--- src/rtl/uart_pkg.sv ---
// Shared UART definitions: receiver FSM states, parity modes, and a constant-safe ceil(log2).
package uart_pkg;

    typedef enum logic [2:0] {
        ST_IDLE,
        ST_START,
        ST_DATA,
        ST_PARITY,
        ST_STOP
    } uart_state_e;

    localparam int PAR_EVEN = 0;
    localparam int PAR_ODD  = 1;

    function automatic int CLOG2(input int value);
        int r;
        r = 0;
        for (int v = value - 1; v > 0; v = v >> 1) begin
            r++;
        end
        return r;
    endfunction

endpackage

--- src/rtl/uart_rx_os_if.sv ---
// Host-side delivery bus of the UART receiver: word + status under valid/ready, plus overrun/busy flags.
interface uart_rx_os_if #(
    parameter int DATA_BITS = 8
);
    logic [DATA_BITS-1:0] rx_data;
    logic                 rx_valid;
    logic                 rx_ready;
    logic                 frame_err;
    logic                 parity_err;
    logic                 overrun;
    logic                 busy;

    modport master (
        output rx_data, rx_valid, frame_err, parity_err, overrun, busy,
        input  rx_ready
    );

    modport slave (
        input  rx_data, rx_valid, frame_err, parity_err, overrun, busy,
        output rx_ready
    );
endinterface

--- src/rtl/uart_tick_gen.sv ---
// Fractional rate generator: one-clk tick pulses averaging RATE per second from a CLOCK_RATE clock.
// Combinational tick from the accumulator state; free-running, no backpressure.
module uart_tick_gen
    import uart_pkg::*;
#(
    parameter int CLOCK_RATE = 50000000,
    parameter int RATE       = 1843200
) (
    input  logic clk,
    input  logic rst,
    output logic tick
);

    localparam int W = CLOG2(CLOCK_RATE) + 1;
    localparam logic [W-1:0] INC = W'(RATE);
    localparam logic [W-1:0] LIM = W'(CLOCK_RATE);

    logic [W-1:0] acc_q, acc_d, sum;

    // acc stays below LIM and INC <= LIM, so the sum never overflows W bits
    always_comb begin
        sum   = acc_q + INC;
        tick  = (sum >= LIM);
        acc_d = tick ? (sum - LIM) : sum;
    end

    always_ff @(posedge clk or negedge rst) begin
        if (!rst) acc_q <= '0;
        else      acc_q <= acc_d;
    end

endmodule

--- src/rtl/uart_rx_os.sv ---
// Oversampled 2-of-3 majority UART receiver; word delivered 1 clk after the last stop-bit decision tick.
// Held word is never overwritten: a new word arriving while rx_valid&!rx_ready is dropped with an overrun pulse. UART_RX_PARITY_EN adds a parity bit.
module uart_rx_os
    import uart_pkg::*;
#(
    parameter int DATA_BITS  = 8,
    parameter int OVERSAMPLE = 16,
    parameter int STOP_BITS  = 1,
    parameter int CLOCK_RATE = 50000000,
    parameter int BAUD_RATE  = 115200,
    parameter int PARITY_ODD = 0
) (
    input  logic           clk,
    input  logic           rst,
    input  logic           rxd,
    uart_rx_os_if.master   rx_if
);

    if (DATA_BITS < 5 || DATA_BITS > 9 || OVERSAMPLE < 4 || OVERSAMPLE > 64 ||
        (OVERSAMPLE % 2) != 0 || STOP_BITS < 1 || STOP_BITS > 2 ||
        (PARITY_ODD != PAR_EVEN && PARITY_ODD != PAR_ODD) ||
        BAUD_RATE * OVERSAMPLE > CLOCK_RATE) begin : g_bad_cfg
        $error("uart_rx_os: illegal parameter combination");
    end

    localparam int TCW = CLOG2(OVERSAMPLE);
    localparam int BCW = CLOG2(DATA_BITS + 1);
    localparam logic [TCW-1:0] TC_S0   = TCW'(OVERSAMPLE / 2 - 1);
    localparam logic [TCW-1:0] TC_S1   = TCW'(OVERSAMPLE / 2);
    localparam logic [TCW-1:0] TC_S2   = TCW'(OVERSAMPLE / 2 + 1);
    localparam logic [TCW-1:0] TC_LAST = TCW'(OVERSAMPLE - 1);
    localparam logic [BCW-1:0] BC_LAST = BCW'(DATA_BITS);
    localparam logic           SC_LAST = 1'(STOP_BITS - 1);

    logic [1:0]           sync_q;
    logic                 rxs, rxs_prev_q;
    logic                 tick;
    uart_state_e          state_q, state_d;
    logic [TCW-1:0]       tc_q, tc_d;
    logic                 s0_q, s0_d, s1_q, s1_d;
    logic [DATA_BITS-1:0] shift_q, shift_d;
    logic [BCW-1:0]       bit_cnt_q, bit_cnt_d;
    logic                 stop_cnt_q, stop_cnt_d;
    logic                 fe_acc_q, fe_acc_d;
    logic [DATA_BITS-1:0] rx_data_q, rx_data_d;
    logic                 rx_valid_q, rx_valid_d;
    logic                 frame_err_q, frame_err_d;
    logic                 overrun_q, overrun_d;
    logic                 maj, decide, wrap, done;
`ifdef UART_RX_PARITY_EN
    localparam logic ODD = (PARITY_ODD == PAR_ODD);
    logic                 pe_acc_q, pe_acc_d;
    logic                 parity_err_q, parity_err_d;
`endif

    assign rxs = sync_q[1];

    uart_tick_gen #(
        .CLOCK_RATE (CLOCK_RATE),
        .RATE       (BAUD_RATE * OVERSAMPLE)
    ) u_tick (
        .clk  (clk),
        .rst  (rst),
        .tick (tick)
    );

    always_comb begin
        state_d     = state_q;
        tc_d        = tc_q;
        s0_d        = s0_q;
        s1_d        = s1_q;
        shift_d     = shift_q;
        bit_cnt_d   = bit_cnt_q;
        stop_cnt_d  = stop_cnt_q;
        fe_acc_d    = fe_acc_q;
        rx_data_d   = rx_data_q;
        rx_valid_d  = rx_valid_q;
        frame_err_d = frame_err_q;
        overrun_d   = 1'b0;
        done        = 1'b0;
`ifdef UART_RX_PARITY_EN
        pe_acc_d     = pe_acc_q;
        parity_err_d = parity_err_q;
`endif

        decide = tick && (tc_q == TC_S2);
        wrap   = tick && (tc_q == TC_LAST);
        // third sample is the live rxs on the decision tick
        maj    = (s0_q & s1_q) | (s0_q & rxs) | (s1_q & rxs);

        if (tick && state_q != ST_IDLE) begin
            tc_d = (tc_q == TC_LAST) ? '0 : tc_q + 1'b1;
            if (tc_q == TC_S0) s0_d = rxs;
            if (tc_q == TC_S1) s1_d = rxs;
        end

        case (state_q)
            ST_IDLE: begin
                if (rxs_prev_q && !rxs) begin
                    state_d  = ST_START;
                    tc_d     = '0;
                    fe_acc_d = 1'b0;
`ifdef UART_RX_PARITY_EN
                    pe_acc_d = 1'b0;
`endif
                end
            end
            ST_START: begin
                if (decide && maj) begin
                    state_d = ST_IDLE;
                end else if (wrap) begin
                    state_d   = ST_DATA;
                    bit_cnt_d = '0;
                end
            end
            ST_DATA: begin
                if (decide) begin
                    shift_d   = {maj, shift_q[DATA_BITS-1:1]};
                    bit_cnt_d = bit_cnt_q + 1'b1;
                end
                if (wrap && bit_cnt_d == BC_LAST) begin
`ifdef UART_RX_PARITY_EN
                    state_d = ST_PARITY;
`else
                    state_d    = ST_STOP;
                    stop_cnt_d = 1'b0;
`endif
                end
            end
`ifdef UART_RX_PARITY_EN
            ST_PARITY: begin
                if (decide) pe_acc_d = maj ^ (^shift_q) ^ ODD;
                if (wrap) begin
                    state_d    = ST_STOP;
                    stop_cnt_d = 1'b0;
                end
            end
`endif
            ST_STOP: begin
                if (decide) begin
                    if (!maj) fe_acc_d = 1'b1;
                    // leave mid-bit so the next start edge is caught on back-to-back frames
                    if (stop_cnt_q == SC_LAST) begin
                        state_d = ST_IDLE;
                        done    = 1'b1;
                    end
                end
                if (wrap && stop_cnt_q != SC_LAST) stop_cnt_d = stop_cnt_q + 1'b1;
            end
            default: state_d = ST_IDLE;
        endcase

        if (rx_valid_q && rx_if.rx_ready) rx_valid_d = 1'b0;
        if (done) begin
            if (!rx_valid_q || rx_if.rx_ready) begin
                rx_data_d   = shift_q;
                frame_err_d = fe_acc_d;
                rx_valid_d  = 1'b1;
`ifdef UART_RX_PARITY_EN
                parity_err_d = pe_acc_q;
`endif
            end else begin
                overrun_d = 1'b1;
            end
        end
    end

    always_ff @(posedge clk or negedge rst) begin
        if (!rst) begin
            sync_q      <= 2'b11;
            rxs_prev_q  <= 1'b1;
            state_q     <= ST_IDLE;
            tc_q        <= '0;
            s0_q        <= 1'b1;
            s1_q        <= 1'b1;
            shift_q     <= '0;
            bit_cnt_q   <= '0;
            stop_cnt_q  <= 1'b0;
            fe_acc_q    <= 1'b0;
            rx_data_q   <= '0;
            rx_valid_q  <= 1'b0;
            frame_err_q <= 1'b0;
            overrun_q   <= 1'b0;
        end else begin
            sync_q      <= {sync_q[0], rxd};
            rxs_prev_q  <= rxs;
            state_q     <= state_d;
            tc_q        <= tc_d;
            s0_q        <= s0_d;
            s1_q        <= s1_d;
            shift_q     <= shift_d;
            bit_cnt_q   <= bit_cnt_d;
            stop_cnt_q  <= stop_cnt_d;
            fe_acc_q    <= fe_acc_d;
            rx_data_q   <= rx_data_d;
            rx_valid_q  <= rx_valid_d;
            frame_err_q <= frame_err_d;
            overrun_q   <= overrun_d;
        end
    end

`ifdef UART_RX_PARITY_EN
    always_ff @(posedge clk or negedge rst) begin
        if (!rst) begin
            pe_acc_q     <= 1'b0;
            parity_err_q <= 1'b0;
        end else begin
            pe_acc_q     <= pe_acc_d;
            parity_err_q <= parity_err_d;
        end
    end

    assign rx_if.parity_err = parity_err_q;
`else
    assign rx_if.parity_err = 1'b0;
`endif

    assign rx_if.rx_data   = rx_data_q;
    assign rx_if.rx_valid  = rx_valid_q;
    assign rx_if.frame_err = frame_err_q;
    assign rx_if.overrun   = overrun_q;
    assign rx_if.busy      = (state_q != ST_IDLE);

endmodule

--- src/flat_wrapper.sv ---
// flat-port wrapper written by rule: the top's interface ports become plain ports
module uart_rx_os_flat import uart_pkg::*;
#(
    parameter int DATA_BITS  = 8,
    parameter int OVERSAMPLE = 16,
    parameter int STOP_BITS  = 1,
    parameter int CLOCK_RATE = 50000000,
    parameter int BAUD_RATE  = 115200,
    parameter int PARITY_ODD = 0
)
  (clk, rst, rxd, rx_if_rx_data, rx_if_rx_valid, rx_if_frame_err, rx_if_parity_err, rx_if_overrun, rx_if_busy, rx_if_rx_ready);
  uart_rx_os_if #(.DATA_BITS(DATA_BITS)) rx_if_i ();
  input  logic clk;
  input  logic rst;
  input  logic rxd;
  output wire logic [$bits(rx_if_i.rx_data)-1:0] rx_if_rx_data;
  output wire logic [$bits(rx_if_i.rx_valid)-1:0] rx_if_rx_valid;
  output wire logic [$bits(rx_if_i.frame_err)-1:0] rx_if_frame_err;
  output wire logic [$bits(rx_if_i.parity_err)-1:0] rx_if_parity_err;
  output wire logic [$bits(rx_if_i.overrun)-1:0] rx_if_overrun;
  output wire logic [$bits(rx_if_i.busy)-1:0] rx_if_busy;
  input wire logic [$bits(rx_if_i.rx_ready)-1:0] rx_if_rx_ready;
  assign rx_if_rx_data = rx_if_i.rx_data;
  assign rx_if_rx_valid = rx_if_i.rx_valid;
  assign rx_if_frame_err = rx_if_i.frame_err;
  assign rx_if_parity_err = rx_if_i.parity_err;
  assign rx_if_overrun = rx_if_i.overrun;
  assign rx_if_busy = rx_if_i.busy;
  assign rx_if_i.rx_ready = rx_if_rx_ready;
  uart_rx_os #(.DATA_BITS(DATA_BITS), .OVERSAMPLE(OVERSAMPLE), .STOP_BITS(STOP_BITS), .CLOCK_RATE(CLOCK_RATE), .BAUD_RATE(BAUD_RATE), .PARITY_ODD(PARITY_ODD)) u_core (.clk(clk), .rst(rst), .rxd(rxd), .rx_if(rx_if_i));
endmodule
--- config.mk ---
export PLATFORM = ihp-sg13g2
export DESIGN_NAME = uart_rx_os_flat
export DESIGN_NICKNAME = d
export VERILOG_FILES = /design/src/rtl/uart_pkg.sv /design/src/rtl/uart_rx_os_if.sv /design/src/rtl/uart_tick_gen.sv /design/src/rtl/uart_rx_os.sv /design/src/flat_wrapper.sv
export SDC_FILE = /design/constraint.sdc
export NUM_CORES = 1
export LEC_CHECK = 0
export ABC_CLOCK_PERIOD_IN_PS = 1450
export BUFFER_PORTS_ARGS = -buffer_cell sg13g2_buf_2
export CORE_MARGIN = 24
export CORE_UTILIZATION = 54
export CTS_CLUSTER_DIAMETER = 40
export DETAILED_ROUTE_END_ITERATION = 8
export MAX_ROUTING_LAYER = Metal4
export PLACE_DENSITY = 0.84
export SYNTH_ARGS = -nofsm -noshare
export SYNTH_HDL_FRONTEND = slang
export SYNTH_SLANG_ARGS = --single-unit
--- constraint.sdc ---
create_clock -name clk -period 1.45 [get_ports clk]
set_input_delay 0.2175 -clock clk [delete_from_list [all_inputs] [get_ports clk]]
set_output_delay 0.2175 -clock clk [all_outputs]
set_load 0.005 [all_outputs]
Word level (Yosys, flattened, before mapping)
Index checks and enable logic that the tools add are counted.
{"block": "word_totals", "ff_bits": 64, "wordCells": 96, "in_bits": 4, "out_inout_bits": 13}
{"block": "op_classes", "reduce_logical": 22, "mux": 32, "n_lt_le_gt_ge": 1, "bitwise_logic": 5, "add_sub_neg": 5, "n_eq_ne": 16}
{"cell": "4-bit two-way mux", "count": 8}
{"cell": "27-bit by 21-bit adder with 27-bit output, second input constant", "count": 1}
{"cell": "27-bit by 26-bit >= comparator with 1-bit output, second input constant", "count": 1}
{"cell": "27-bit two-way mux", "count": 1}
{"cell": "27-bit by 26-bit subtractor with 27-bit output, second input constant", "count": 1}
{"cell": "3-bit two-way mux", "count": 6}
{"cell": "4-bit == test, second input constant", "count": 4}
{"cell": "1-bit two-way mux", "count": 13}
{"cell": "3-bit case mux with 4 select lines", "count": 1}
{"cell": "2-bit by 1-bit inequality test with 1-bit output, second input constant", "count": 5}
{"cell": "4-bit by 1-bit adder with 4-bit output, second input constant", "count": 2}
{"cell": "1-bit logical AND", "count": 8}
{"cell": "4-bit case mux with 2 select lines", "count": 1}
{"cell": "2-bit AND reduction", "count": 4}
{"cell": "3-bit AND reduction", "count": 2}
{"cell": "5-bit AND reduction", "count": 1}
{"cell": "4-bit by 3-bit == test with 1-bit output, second input constant", "count": 1}
{"cell": "2-bit inequality test, second input constant", "count": 2}
{"cell": "1-bit case mux with 2 select lines", "count": 2}
{"cell": "2-bit nonzero test", "count": 2}
{"cell": "1-bit bitwise AND", "count": 3}
{"cell": "3-bit by 1-bit == test with 1-bit output, second input constant", "count": 1}
{"cell": "3-bit by 2-bit == test with 1-bit output, second input constant", "count": 1}
{"cell": "3-bit == test, second input constant", "count": 1}
{"cell": "7 further kinds", "count": 9}

Depth between registers and ports, before layout
Gate-level depths: netlist of the first run.
{"block": "logic_depth", "ltp_word": 9, "mapped_depth": 10, "ltp_nobuf": 7}

Modules after synthesis
From an unflattened synthesis of the first run, not the netlist that was laid out.
{"block": "unflattened", "hier_cells": 280, "area_unflattened_um2": 5172.8}
{"module": "uart_rx_os", "instances": 1, "cells_per_inst": 146, "area_each_um2": 2995.5, "seq_area_each_um2": 1812.6}
{"module": "uart_tick_gen", "instances": 1, "cells_per_inst": 134, "area_each_um2": 2177.2, "seq_area_each_um2": 979.8}

Worst setup path after synthesis of the first run
OpenSTA, ideal clock, no wires.
{"block": "synth_timing", "kind": "reg-to-reg", "from": "register u_core.u_tick.acc_q[15]", "to": "register u_core.tc_q[2]", "t_required_ns": 1.328, "synth_period_minus_slack_ns": 1.565, "path_slack_ns": -0.115, "n_path_buf": 3, "arrival_time_ns": 1.443, "setup_time_ns": 0.122, "stages_incl_launch_ff": 11, "path_cell_list": "dfrbpq_1 -> and4_2 -> a22oi_1 -> buf_4 -> o21ai_1 -> and2_1 -> buf_8 -> or2_2 -> buf_8 -> and4_1 -> mux2_1"}
{"block": "synth_via", "elab_chain_cells": 6}
{"item": "start, declared", "line": "uart_tick_gen.sv:18", "text": "logic [W-1:0] acc_q, acc_d, sum;"}
{"item": "start signal, assigned", "line": "uart_tick_gen.sv:28", "text": "if (!rst) acc_q <= '0;"}
{"item": "start signal, assigned", "line": "uart_tick_gen.sv:29", "text": "else acc_q <= acc_d;"}
{"item": "27-bit by 21-bit adder with 27-bit output (*)", "line": "uart_tick_gen.sv:22", "text": "sum = acc_q + INC;"}
{"item": "27-bit by 26-bit >= comparator with 1-bit output (*)", "line": "uart_tick_gen.sv:23", "text": "tick = (sum >= LIM);"}
{"item": "1-bit logical AND (*)", "line": "uart_rx_os.sv:91", "text": "if (tick && state_q != ST_IDLE) begin"}
{"item": "4-bit two-way mux (*)", "line": "uart_rx_os.sv:91"}
{"item": "4-bit two-way mux", "line": "uart_rx_os.sv:99", "text": "if (rxs_prev_q && !rxs) begin"}
{"item": "4-bit two-way mux (*)", "line": "uart_rx_os.sv:97", "text": "case (state_q)"}
{"item": "net u_core.tc_d[2]", "line": "uart_rx_os.sv:39", "text": "logic [TCW-1:0] tc_q, tc_d;"}
{"item": "end signal, assigned", "line": "uart_rx_os.sv:188", "text": "tc_q <= tc_d;"}
{"item": "end, declared", "line": "uart_rx_os.sv:39"}
Mark *: on every way through the listed nets, which the timed path passes. The rest lies on a longest branch.
A chain may end at the register's enable or synchronous reset.

Worst setup path after layout of the first run
{"block": "layout_timing", "from": "register u_core.u_tick.acc_q[16]", "to": "register u_core.u_tick.acc_q[16]"}
{"block": "layout_via", "elab_chain_cells": 3, "word_cells_on_any_way": 4, "classes_between": "add/sub (2); order compare (1); mux (1)"}
{"item": "27-bit by 21-bit adder with 27-bit output (*)", "line": "uart_tick_gen.sv:22"}
{"item": "27-bit by 26-bit subtractor with 27-bit output / 27-bit by 26-bit >= comparator with 1-bit output (equally long branches)", "line": "uart_tick_gen.sv:24, uart_tick_gen.sv:23"}
{"item": "27-bit two-way mux (*)", "line": "uart_tick_gen.sv:24", "text": "acc_d = tick ? (sum - LIM) : sum;"}
{"item": "net u_core.u_tick.acc_d[16]", "line": "uart_tick_gen.sv:18"}
Marks and branches as above.

==> results.sh, run 1 <==
export IMPL_wl_metal3_mm=4.05
export IMPL_drive_above_1_share_pct=20.8
export IMPL_maxSlewHeadroom_pct=87.7
export IMPL_setup_slack_ns=-0.168
export IMPL_drv_fanout=1
export IMPL_crit_path_cell_trace="and4_2 -> a22oi_1 -> buf_2 -> or3_1 -> and2_2 -> nor2_2 -> buf_8 -> mux2_1 -> xnor2_1"
export IMPL_htreeDepth=4
export IMPL_wl_metal4_um=704
export IMPL_hpwl_mm=6.49
export IMPL_placement_io_buffers=15
export IMPL_hold_violations=0
export IMPL_dp_slack_ns=-0.202
export IMPL_start_util_pct=57.1
export IMPL_avgSynthCellArea_sq_um=18.0
export IMPL_die_y_um=148
export IMPL_grt_pass1_wl_mm=16.0
export IMPL_tritoncts="done"
export IMPL_nets=418
export IMPL_clock_skew_ns=0.00600
export IMPL_rsz0062_at_grt="true"
export IMPL_dp_cells=371
export IMPL_cts_buffer_depth=2
export IMPL_clkTransAtPathRegs_ns=0.03
export IMPL_clk_latency_ns=0.33
export IMPL_drc=0
export IMPL_criticalPathCategory="flop to flop"
export IMPL_coreArea_sq_mm=0.00939
export IMPL_ir_drop_v=0.00479
export IMPL_synth_flop_cell="dfrbpq_1"
export IMPL_maxCapViolCount=0
export IMPL_num_rows=25
export IMPL_max_freq_mhz=618
export IMPL_grt_pass1_vias=2604
export IMPL_clockRootBuffer="buf_4"
export IMPL_status="finished with violations"
export IMPL_cp_slowest_cell="and4_2"
export IMPL_die_width_um=148
export IMPL_hold_class="input port to async pin"
export IMPL_ys_types=34
export IMPL_gp_congestion=0.595
export IMPL_power_total_uw=3510
export IMPL_syn_nets=302
export IMPL_yosysWarningCount=1
export IMPL_critPathMaxFanout=7
export IMPL_setup_viol=48
export IMPL_vias=2639
export IMPL_synth_cells=298
export IMPL_wl_per_cell_um=23.6
export IMPL_syn_area_sq_mm=0.00536
export IMPL_wl_mm=10.1
export IMPL_firstDrtPassIters=4
export IMPL_p_leak_uw=0.218
export IMPL_grt_total_usage_pct=8.83
export IMPL_ys_ff_latch=57
export IMPL_fin_crit_sh_pct=112
export IMPL_initialDrtViolationCount=203
export IMPL_topRoutingLayerUsed="Metal4"
export IMPL_finalSetupTns_ns=-5.11
export IMPL_slew_violations=0
export IMPL_end_kind="flop"
export IMPL_fin_crit_ns=1.62
export IMPL_die_area_sq_mm=0.0218
export IMPL_cts_buffers=17
export IMPL_layout_area_overhead_vs_synth_pct=28.8
export IMPL_yosysSeqAreaShare_pct=52.1
export IMPL_worstPathRequired_ns=1.66
export IMPL_cp_start_kind="flop"
export IMPL_cp_slowest_stage_delay_ns=0.21
export IMPL_n_tap_cell=0
export IMPL_whs_ns=0.0945
export IMPL_violations="max-fanout violations, negative setup slack"
export IMPL_powerDensity_mw_per_mm2=508
export IMPL_viasPerCell=6.18
export IMPL_antennaDiodeCount=0
export IMPL_antenna_found_initial=0
export IMPL_worstPathArrival_ns=1.83
export IMPL_worst_pin_slew_ns=0.308
export IMPL_instances_no_fill=427
export IMPL_drtAntennaViolNets=0
export IMPL_clock_sinks=57
export IMPL_grt_remaining_overflow=0
export IMPL_num_io_pins=17
export IMPL_grt_start_max_net_pins=17
export IMPL_wl_metal2_mm=5.31
==> cells by family (layout without fill, tap and decap cells) <==
logic type | count (synthesis) | after routing | share of synthesized area (%)
other | 1 | 1 | 0.135
DFF | 57 | 57 | 52.1
AOI/OAI and AO/OA | 51 | 51 | 9.20
xor gates and xnor gates | 17 | 17 | 4.60
and+or+nand+nor | 120 | 120 | 21.3
muxes | 25 | 25 | 8.46
buffers and inverters | 27 | 156 | 4.19
==> through the flow <==
step | area (sq um) | util [%]
2_1_floorplan | 5380 | -
3_3_place_gp | 5950 | 63.4
3_5_place_dp | 5950 | 63.4
4_1_cts | 6760 | 72.0
5_1_grt | 6910 | 73.6
6_report | 6910 | 73.6
==> per-layer routing <==
metal / vias up / GRT usage, %
Metal1: 1335 / -
Metal2: 1184 / 16.8
Metal3: 120 / 9.32
Metal4: 0 / 0.253
Metal5: - / -
==> report_power, final <==
group | total, uW | internal, uW | switching, uW
registers | 2080 | 2080 | 1.50
logic | 32.8 | 8.69 | 24.1
clock network | 1400 | 905 | 492
==> cell usage in the layout, fill, tap and decap left out, types with 2 or more instances in the layout <==
cell       n
xnor2_1    9
or4_1      5
mux2_1    25
nor2b_1    6
nand2_1   17
nor2_2     8
buf_8     31
nand2b_1   8
buf_2     25
or3_1      5
a22oi_1    2
buf_1     74
a21o_1     3
a21oi_1   13
inv_1     23
a21oi_2    2
or2_1      2
nor3_2     4
nor3_1     5
nand3b_1   2
dfrbpq_2   7
and4_1     3
nor4_1     2
nand3_1   11
nand2_2    2
dfrbpq_1  50
nor2_1    15
xor2_1     8
o21ai_1   28
a221oi_1   3
nor4_2     4
and2_1    11
and3_1     2
nand4_1    4
==> flip-flops by register name (all words and copies together), names as in the netlist, 2 cells and up <==
register              flops
u_core.bit_cnt_q          4
u_core.rx_if.rx_data      8
u_core.shift_q            8
u_core.state_q            3
u_core.sync_q             2
u_core.tc_q               4
u_core.u_tick.acc_q      20
==> area by class of cell <==
type | count | area, sq um
clock buffers | 25 | 450
clock inverters | 7 | 38.1
fillers | 365 | 2480
inverters | 17 | 98.0
multi-input cells | 213 | 2430
flip-flops and latches | 57 | 2810
tie cells | 1 | 7.26
repair buffers | 107 | 1080
==> cell usage after synthesis, types with 3 or more instances <==
master / instances / share of area, %
a21o_1: 3 / 0.71
a21oi_1: 15 / 2.5
a221oi_1: 3 / 0.81
and2_1: 12 / 2.0
and4_1: 3 / 0.81
buf_2: 3 / 0.51
buf_4: 3 / 0.81
dfrbpq_1: 57 / 52
inv_1: 17 / 1.7
mux2_1: 25 / 8.5
nand2_1: 19 / 2.6
nand2b_1: 8 / 1.4
nand3_1: 11 / 1.9
nand4_1: 4 / 0.81
nor2_1: 21 / 2.8
nor2b_1: 7 / 1.2
nor3_1: 9 / 1.5
nor4_1: 4 / 0.81
o21ai_1: 28 / 4.7
or3_1: 5 / 1.2
or4_1: 5 / 1.4
xnor2_1: 9 / 2.4
xor2_1: 8 / 2.2
==> worst paths after layout <==
check,depth (start not counted),from,slack (ns),endpoint
hold / removal,1,rst,0.09,u_core.u_tick.acc_q[15]
setup reg to reg,9,u_core.u_tick.acc_q[16],-0.17,u_core.u_tick.acc_q[16]
max in group asynchronous,3,rst,0.86,u_core.shift_q[5]
setup / recovery,9,u_core.u_tick.acc_q[16],-0.17,u_core.u_tick.acc_q[16]
min in group clk,3,rx_if_rx_ready,0.13,u_core.rx_if.overrun
hold reg to reg,0,u_core.sync_q[0],0.20,u_core.sync_q[1]
==> critical path, delay by kind of cell (launching register included) <==
family,cells,cell delay [ns]
AO/OA/AOI/OAI,1,0.12
XOR/XNOR,1,0.09
buffers and inverters,2,0.26
flip-flops,1,0.20
multiplexers,1,0.16
AND/OR/NAND/NOR,4,0.65
==> what timing repair did <==
action                                  in CTS  in global routing
pin swaps                                   24                 16
setup buffers                               19                  9
hold endpoints to repair                     1                  0
hold buffers                                 1                  0
resized for setup                           27                 20
endpoints found under the setup margin      46                 55
Note: power is estimated with default switching activity, not from simulation.
==> run 2, diff against run 1 <==
ABC_AREA = 1   (was default)
BUFFER_PORTS_ARGS = -buffer_cell sg13g2_buf_4   (was -buffer_cell sg13g2_buf_2)
PLACE_DENSITY = 0.85   (was 0.84)
==> results.sh, run 2 <==
export IMPL_critPathMaxFanout=4
export IMPL_htreeDepth=4
export IMPL_synth_area_leader_cell="dfrbpq_1"
export IMPL_slew_violations=0
export IMPL_antenna_found_initial=0
export IMPL_maxSlewHeadroom_pct=90.0
export IMPL_cts_buffers=17
export IMPL_hold_class="input port to flop"
export IMPL_cts_buffer_depth=2
export IMPL_initialDrtViolationCount=302
export IMPL_drv_fanout=1
export IMPL_end_kind="flop"
export IMPL_placement_io_buffers=15
export IMPL_finalSetupTns_ns=-30.06
export IMPL_dp_cells=407
export IMPL_metal2_usage_pct=20.4
export IMPL_crit_start="u_core.u_tick.acc_q[14]"
export IMPL_tritoncts="done"
export IMPL_die_area_sq_mm=0.0208
export IMPL_cp_start_kind="flop"
export IMPL_start_util_pct=57.2
export IMPL_grt_pass1_vias=2652
export IMPL_clk_latency_ns=0.33
export IMPL_p_clk_share_pct=38.3
export IMPL_synth_top_area_share_pct=56.0
export IMPL_ys_top_cells_by_count="dfrbpq_1 (57), nand2_1 (49), inv_1 (40), nor2_1 (25), o21ai_1 (22)"
export IMPL_grt_pass1_wl_mm=16.8
export IMPL_syn_area_sq_mm=0.00498
export IMPL_clockRootBuffer="buf_4"
export IMPL_clock_sinks=57
export IMPL_powerDensity_mw_per_mm2=492
export IMPL_ys_ff_latch=57
export IMPL_worst_pin_slew_ns=0.250
export IMPL_largest_reg_flops=20
export IMPL_yosysSeqAreaShare_pct=56.0
export IMPL_hold_violations=0
export IMPL_rr_worst_depth=20
export IMPL_rsz0062_at_grt="true"
export IMPL_clkTransAtPathRegs_ns=0.03
export IMPL_nFillCells=302
export IMPL_drtAntennaViolNets=0
export IMPL_setup_slack_ns=-0.837
export IMPL_r2r_slack_ns=-0.84
export IMPL_syn_nets=311
export IMPL_worstPathRequired_ns=1.65
export IMPL_fin_crit_sh_pct=158
export IMPL_vias=2820
export IMPL_grt_util_metal4_pct=1.20
export IMPL_grt_remaining_overflow=0
export IMPL_fin_crit_ns=2.29
export IMPL_hold_depth=2
export IMPL_gp_congestion=0.558
export IMPL_viasPerCell=6.10
export IMPL_die_width_um=144
export IMPL_drive_above_1_share_pct=32.3
export IMPL_hpwl_mm=6.22
export IMPL_synth_area_top_cells="dfrbpq_1 (56%), nand2_1 (7.1%), inv_1 (4.4%)"
export IMPL_rr_startpoint="u_core.u_tick.acc_q[14]"
export IMPL_yosysMostFrequentCell="dfrbpq_1"
export IMPL_worstPathArrival_ns=2.49
export IMPL_clock_skew_ns=0.00390
export IMPL_grt_start_max_net_pins=17
export IMPL_switching_share_pct=15.6
export IMPL_layout_area_overhead_vs_synth_pct=42.0
export IMPL_ir_drop_v=0.00459
export IMPL_die_y_um=144
export IMPL_violations="max-fanout violations, negative setup slack"
export IMPL_avgSynthCellArea_sq_um=16.2
export IMPL_nets=461
export IMPL_wl_per_cell_um=25.3
export IMPL_drc=0
export IMPL_setup_viol=54
export IMPL_max_freq_mhz=437
export IMPL_criticalPathCategory="flop to flop"
export IMPL_netSwitchingPower_uw=544
export IMPL_firstDrtPassIters=4
export IMPL_grt_busiest_layer="Metal2"
export IMPL_synth_flop_cell="dfrbpq_1"
export IMPL_status="finished with violations"
export IMPL_maxCapViolCount=0
export IMPL_multi_input_area_sq_mm=0.00215
export IMPL_layout_common_cells="buf_1 (91), dfrbpq_1 (54), inv_1 (41), nand2_2 (35), buf_8 (28)"
export IMPL_top_register="u_core.u_tick.acc_q"
export IMPL_worstHoldStart="rx_if_rx_ready"
export IMPL_antennaDiodeCount=0
export IMPL_ys_types=27
export IMPL_synth_cells=307
export IMPL_wl_mm=11.7
export IMPL_utilization_pct=81.3
export IMPL_num_io_pins=17
export IMPL_seq_power_share_pct=59.7
export IMPL_coreArea_sq_mm=0.00871
export IMPL_p_int_uw=2940
export IMPL_regArea_sq_mm=0.00280
export IMPL_grt_total_usage_pct=9.78
export IMPL_use_metal3_pct=8.18
export IMPL_n_tap_cell=0
export IMPL_instances_no_fill=462
export IMPL_num_rows=24
export IMPL_combinationalPowerShare_pct=2.0
export IMPL_final_common_cell="buf_1"
export IMPL_p_leak_uw=0.168
export IMPL_dp_slack_ns=-0.552
export IMPL_yosysWarningCount=1
-- run 2: changes by cell type in the layout (fill, tap and decap cells not counted), moves of 10 or more --
cell / before / now
a21oi_2: 2 / 12
buf_1: 74 / 91
buf_2: 25 / 14
buf_4: 1 / 16
inv_1: 23 / 41
mux2_1: 25 / 3
nand2_2: 2 / 35
nor2_2: 8 / 22
-- run 2: worst paths after layout --
kind	to
max	u_core.state_q[2]
min	u_core.rx_if.overrun
max reg2reg	u_core.state_q[2]
min reg2reg	u_core.sync_q[1]
max in group asynchronous	u_core.u_tick.acc_q[16]
min in group asynchronous	u_core.shift_q[7]
-- run 2: cell type report --
type                    instances  share of cell area, %
multi-input cells             202                   30.3
tie cells                       1                  0.103
clock buffers                  17                   5.54
flip-flops and latches         57                   39.5
clock inverters                 7                  0.538
repair buffers                136                   20.4
inverters                      42                   3.59
-- run 2: metal layers --
layer | wire length, um | vias up | share of wire, %
Metal5 | 0 | - | 0
Metal4 | 1250 | 0 | 11
Metal3 | 3800 | 185 | 32
Metal2 | 6650 | 1289 | 57
Metal1 | - | 1346 | -
-- run 2: logic make-up (layout without fill, tap and decap cells) --
logic type	count (synthesis)	after routing	share of synthesized area, %
DFF	57	57	56.0
buffers and inverters	47	202	5.79
muxes	3	3	1.09
xor gates and xnor gates	18	18	5.24
AOI/OAI and AO/OA	45	45	8.81
other	1	1	0.146
and+or+nand+nor	136	136	22.9
-- run 2: critical path, cell delays in order, from the launching register on --
cell and delay, ns:
dfrbpq_2 0.19, buf_1 0.12, nand4_1 0.12, nand2b_1 0.13, nor2_1 0.13, nand3_1 0.12, nand2_2 0.05, nand2_2 0.07
nor2_2 0.10, nand2_2 0.08, nand3_1 0.08, buf_2 0.10, nand2_2 0.08, buf_8 0.10, buf_8 0.07, buf_16 0.07
o21ai_1 0.17, nor2_1 0.08, nor2_1 0.09, nand4_1 0.14, nand2_1 0.08
-- run 2: power by group through the flow --
stage	sequential, uW	clock (uW)	combinational (uW)
3_3_place_gp	2100	0	56.9
6_report	2080	1330	70.7
2_1_floorplan	2100	0	18.1
3_5_place_dp	2100	0	58.7
5_1_grt	2080	1420	78.1
4_1_cts	2080	1330	61.3
-- run 2: metrics by stage --
step	cell area (sq um)	hold slack (ns)	total power, uW
finish	7080	0.0295	3480
global route	7080	0.00883	3580
global placement	5850	0.185	2150
CTS	6640	0.00279	3470
floorplan	5000	0.184	2110
detailed placement	5850	0.184	2160
-- run 2: what timing repair did --
action,CTS,global route
hold buffers,0,1
pin swaps,14,28
setup buffers,36,15
setup endpoints to repair,54,54
gates resized for setup,38,70
endpoints found under the hold margin,0,1
==> run 3, diff against run 2 <==
CAP_MARGIN = 20   (was default)
CORE_UTILIZATION = 55   (was 54)
CTS_BUF_LIST = sg13g2_buf_2 sg13g2_buf_4 sg13g2_buf_8   (was default)
PLACE_DENSITY = 0.86   (was 0.85)
==> results.sh, run 3 (synthesis gave the netlist of run 2 again) <==
export IMPL_status="finished with violations"
export IMPL_violations="max-fanout violations, negative setup slack"
export IMPL_top_register="u_core.u_tick.acc_q"
export IMPL_dp_slack_ns=-0.508
export IMPL_cp_start_kind="flop"
export IMPL_hpwl_mm=6.55
export IMPL_powerDensity_mw_per_mm2=494
export IMPL_wl_mm=11.3
export IMPL_n_tap_cell=0
export IMPL_clockRootBuffer="buf_4"
export IMPL_slew_violations=0
export IMPL_rr_worst_depth=18
export IMPL_start_util_pct=57.8
export IMPL_placement_io_buffers=15
export IMPL_grt_pass1_wl_mm=17.3
export IMPL_crit_path_cell_trace="nand2_2 -> nor2b_2 -> buf_1 -> buf_1 -> a21oi_1 -> nor2b_2 -> nand3_1 -> nand2_2 -> nand2_2 -> nor2_2 -> nand2_2 -> nand3_1 -> buf_2 -> nand4_1 -> xnor2_1 -> nor2_2 -> nand4_1 -> nand2_1"
export IMPL_antenna_found_initial=0
export IMPL_critPathMostFrequentCell="nand2_2"
export IMPL_setup_viol=54
export IMPL_wl_metal3_mm=3.57
export IMPL_fin_crit_ns=2.13
export IMPL_drtAntennaViolNets=0
export IMPL_clk_latency_ns=0.33
export IMPL_final_common_cell="buf_1"
export IMPL_whs_ns=0.0425
export IMPL_htreeDepth=4
export IMPL_setup_slack_ns=-0.682
export IMPL_wl_metal4_mm=1.28
export IMPL_regArea_sq_mm=0.00280
export IMPL_grt_pass1_vias=2681
export IMPL_path_depth=18
export IMPL_drc=0
export IMPL_wl_per_cell_um=24.3
export IMPL_grt_start_max_net_pins=17
export IMPL_num_rows=24
export IMPL_worstPathRequired_ns=1.66
export IMPL_vias=2810
export IMPL_die_area_sq_mm=0.0205
export IMPL_coreArea_sq_mm=0.00862
export IMPL_r2r_end="u_core.state_q[2]"
export IMPL_max_freq_mhz=469
export IMPL_rsz0062_at_grt="true"
export IMPL_r2r_slack_ns=-0.68
export IMPL_clock_skew_ns=0.00305
export IMPL_wl_metal2_mm=6.43
export IMPL_cts_buffer_depth=2
export IMPL_layout_common_cells="buf_1 (92), dfrbpq_1 (54), inv_1 (41), nand2_2 (27)"
export IMPL_cts_buffers=17
export IMPL_viasPerCell=6.06
export IMPL_cp_slowest_stage_delay_ns=0.20
export IMPL_crit_path_end="u_core.state_q[2]"
export IMPL_critPathBufInv=3
export IMPL_worstPathArrival_ns=2.34
export IMPL_maxCapViolCount=0
export IMPL_tritoncts="done"
export IMPL_firstDrtPassIters=4
export IMPL_gp_congestion=0.558
export IMPL_layout_area_overhead_vs_synth_pct=40.7
export IMPL_hold_violations=0
export IMPL_die_width_um=143
export IMPL_drive_above_1_share_pct=30.8
export IMPL_fin_crit_sh_pct=147
export IMPL_p_leak_uw=0.170
export IMPL_ir_drop_v=0.00832
export IMPL_cp_slowest_cell="xnor2_1"
export IMPL_multi_input_area_sq_mm=0.00212
export IMPL_worst_pin_slew_ns=0.235
export IMPL_critPathMaxFanout=4
export IMPL_grt_total_usage_pct=10.7
export IMPL_nets=463
export IMPL_drv_fanout=1
export IMPL_crit_family="simple AND/OR/NAND/NOR gates"
export IMPL_criticalPathCategory="flop to flop"
export IMPL_maxSlewHeadroom_pct=90.6
export IMPL_crit_start="u_core.u_tick.acc_q[14]"
export IMPL_antennaDiodeCount=0
export IMPL_clock_sinks=57
export IMPL_initialDrtViolationCount=245
export IMPL_largest_reg_flops=20
export IMPL_end_kind="flop"
export IMPL_num_io_pins=17
export IMPL_nFillCells=283
export IMPL_rr_startpoint="u_core.u_tick.acc_q[14]"
export IMPL_grt_remaining_overflow=0
export IMPL_hold_class="input port to flop"
export IMPL_die_y_um=143
export IMPL_clkTransAtPathRegs_ns=0.03
run 3: cell count changes in the layout (fill, tap and decap cells not counted), sizes merged:
cell,change
buf,+2
run 3: cell type report:
| class | instances | area share [%] |
|---|---|---|
| flip-flops and latches | 57 | 39.9 |
| multi-input cells | 202 | 30.2 |
| tie cells | 1 | 0.103 |
| clock buffers | 17 | 5.59 |
| inverters | 42 | 3.78 |
| clock inverters | 7 | 0.543 |
| repair buffers | 138 | 19.9 |
run 3: worst min-delay path by stage:
stage / from / to / slack, ns / cells past startpoint
2_1_floorplan: u_core.sync_q[0] / u_core.sync_q[1] / 0.18 / 0
3_3_place_gp: u_core.sync_q[0] / u_core.sync_q[1] / 0.19 / 0
3_5_place_dp: u_core.sync_q[0] / u_core.sync_q[1] / 0.19 / 0
4_1_cts: rx_if_rx_ready / u_core.rx_if.overrun / 0.03 / 2
5_1_grt: rx_if_rx_ready / u_core.rx_if.overrun / 0.02 / 2
6_report: rx_if_rx_ready / u_core.rx_if.overrun / 0.04 / 2
run 3: per-stage QoR:
step	power (uW)	util, %	instances	setup TNS (ns)	area (sq um)
6_report	3470	81.3	464	-25.53	7010
5_1_grt	3560	81.3	464	-35.43	7010
4_1_cts	3450	78.3	461	-17.43	6750
3_5_place_dp	2150	68.0	404	-18.59	5860
3_3_place_gp	2150	68.0	404	-12.97	5860
2_1_floorplan	2110	-	307	-13.49	5000
run 3: power breakdown:
part	switching [uW]	total, uW	internal, uW
clock	475	1320	844
combinational	44.6	67.0	22.4
sequential	7.99	2080	2070
total	527	3470	2940
run 3: metal layers:
layer / track usage [%] / share of wire, % / up-vias
Metal1: - / - / 1347
Metal2: 22.8 / 57 / 1264
Metal3: 9.08 / 32 / 199
Metal4: 0.596 / 11 / 0
Metal5: - / 0 / -
run 3: worst register-to-register path: stages, from the launching register on:
cell	delay, ns
dfrbpq_2	0.19
nand2_2	0.05
nor2b_2	0.05
buf_1	0.07
buf_1	0.08
a21oi_1	0.09
nor2b_2	0.09
nand3_1	0.13
nand2_2	0.07
nand2_2	0.09
nor2_2	0.10
nand2_2	0.08
nand3_1	0.11
buf_2	0.12
nand4_1	0.18
xnor2_1	0.20
nor2_2	0.11
nand4_1	0.14
nand2_1	0.07
run 3: timing repair:
action                     4_1_cts  5_1_grt
setup endpoints to repair       54       54
gates resized for setup         52       48
hold buffers                     1        0
setup buffers                   39       24
hold endpoints to repair         1        0
pin swaps                       14       23
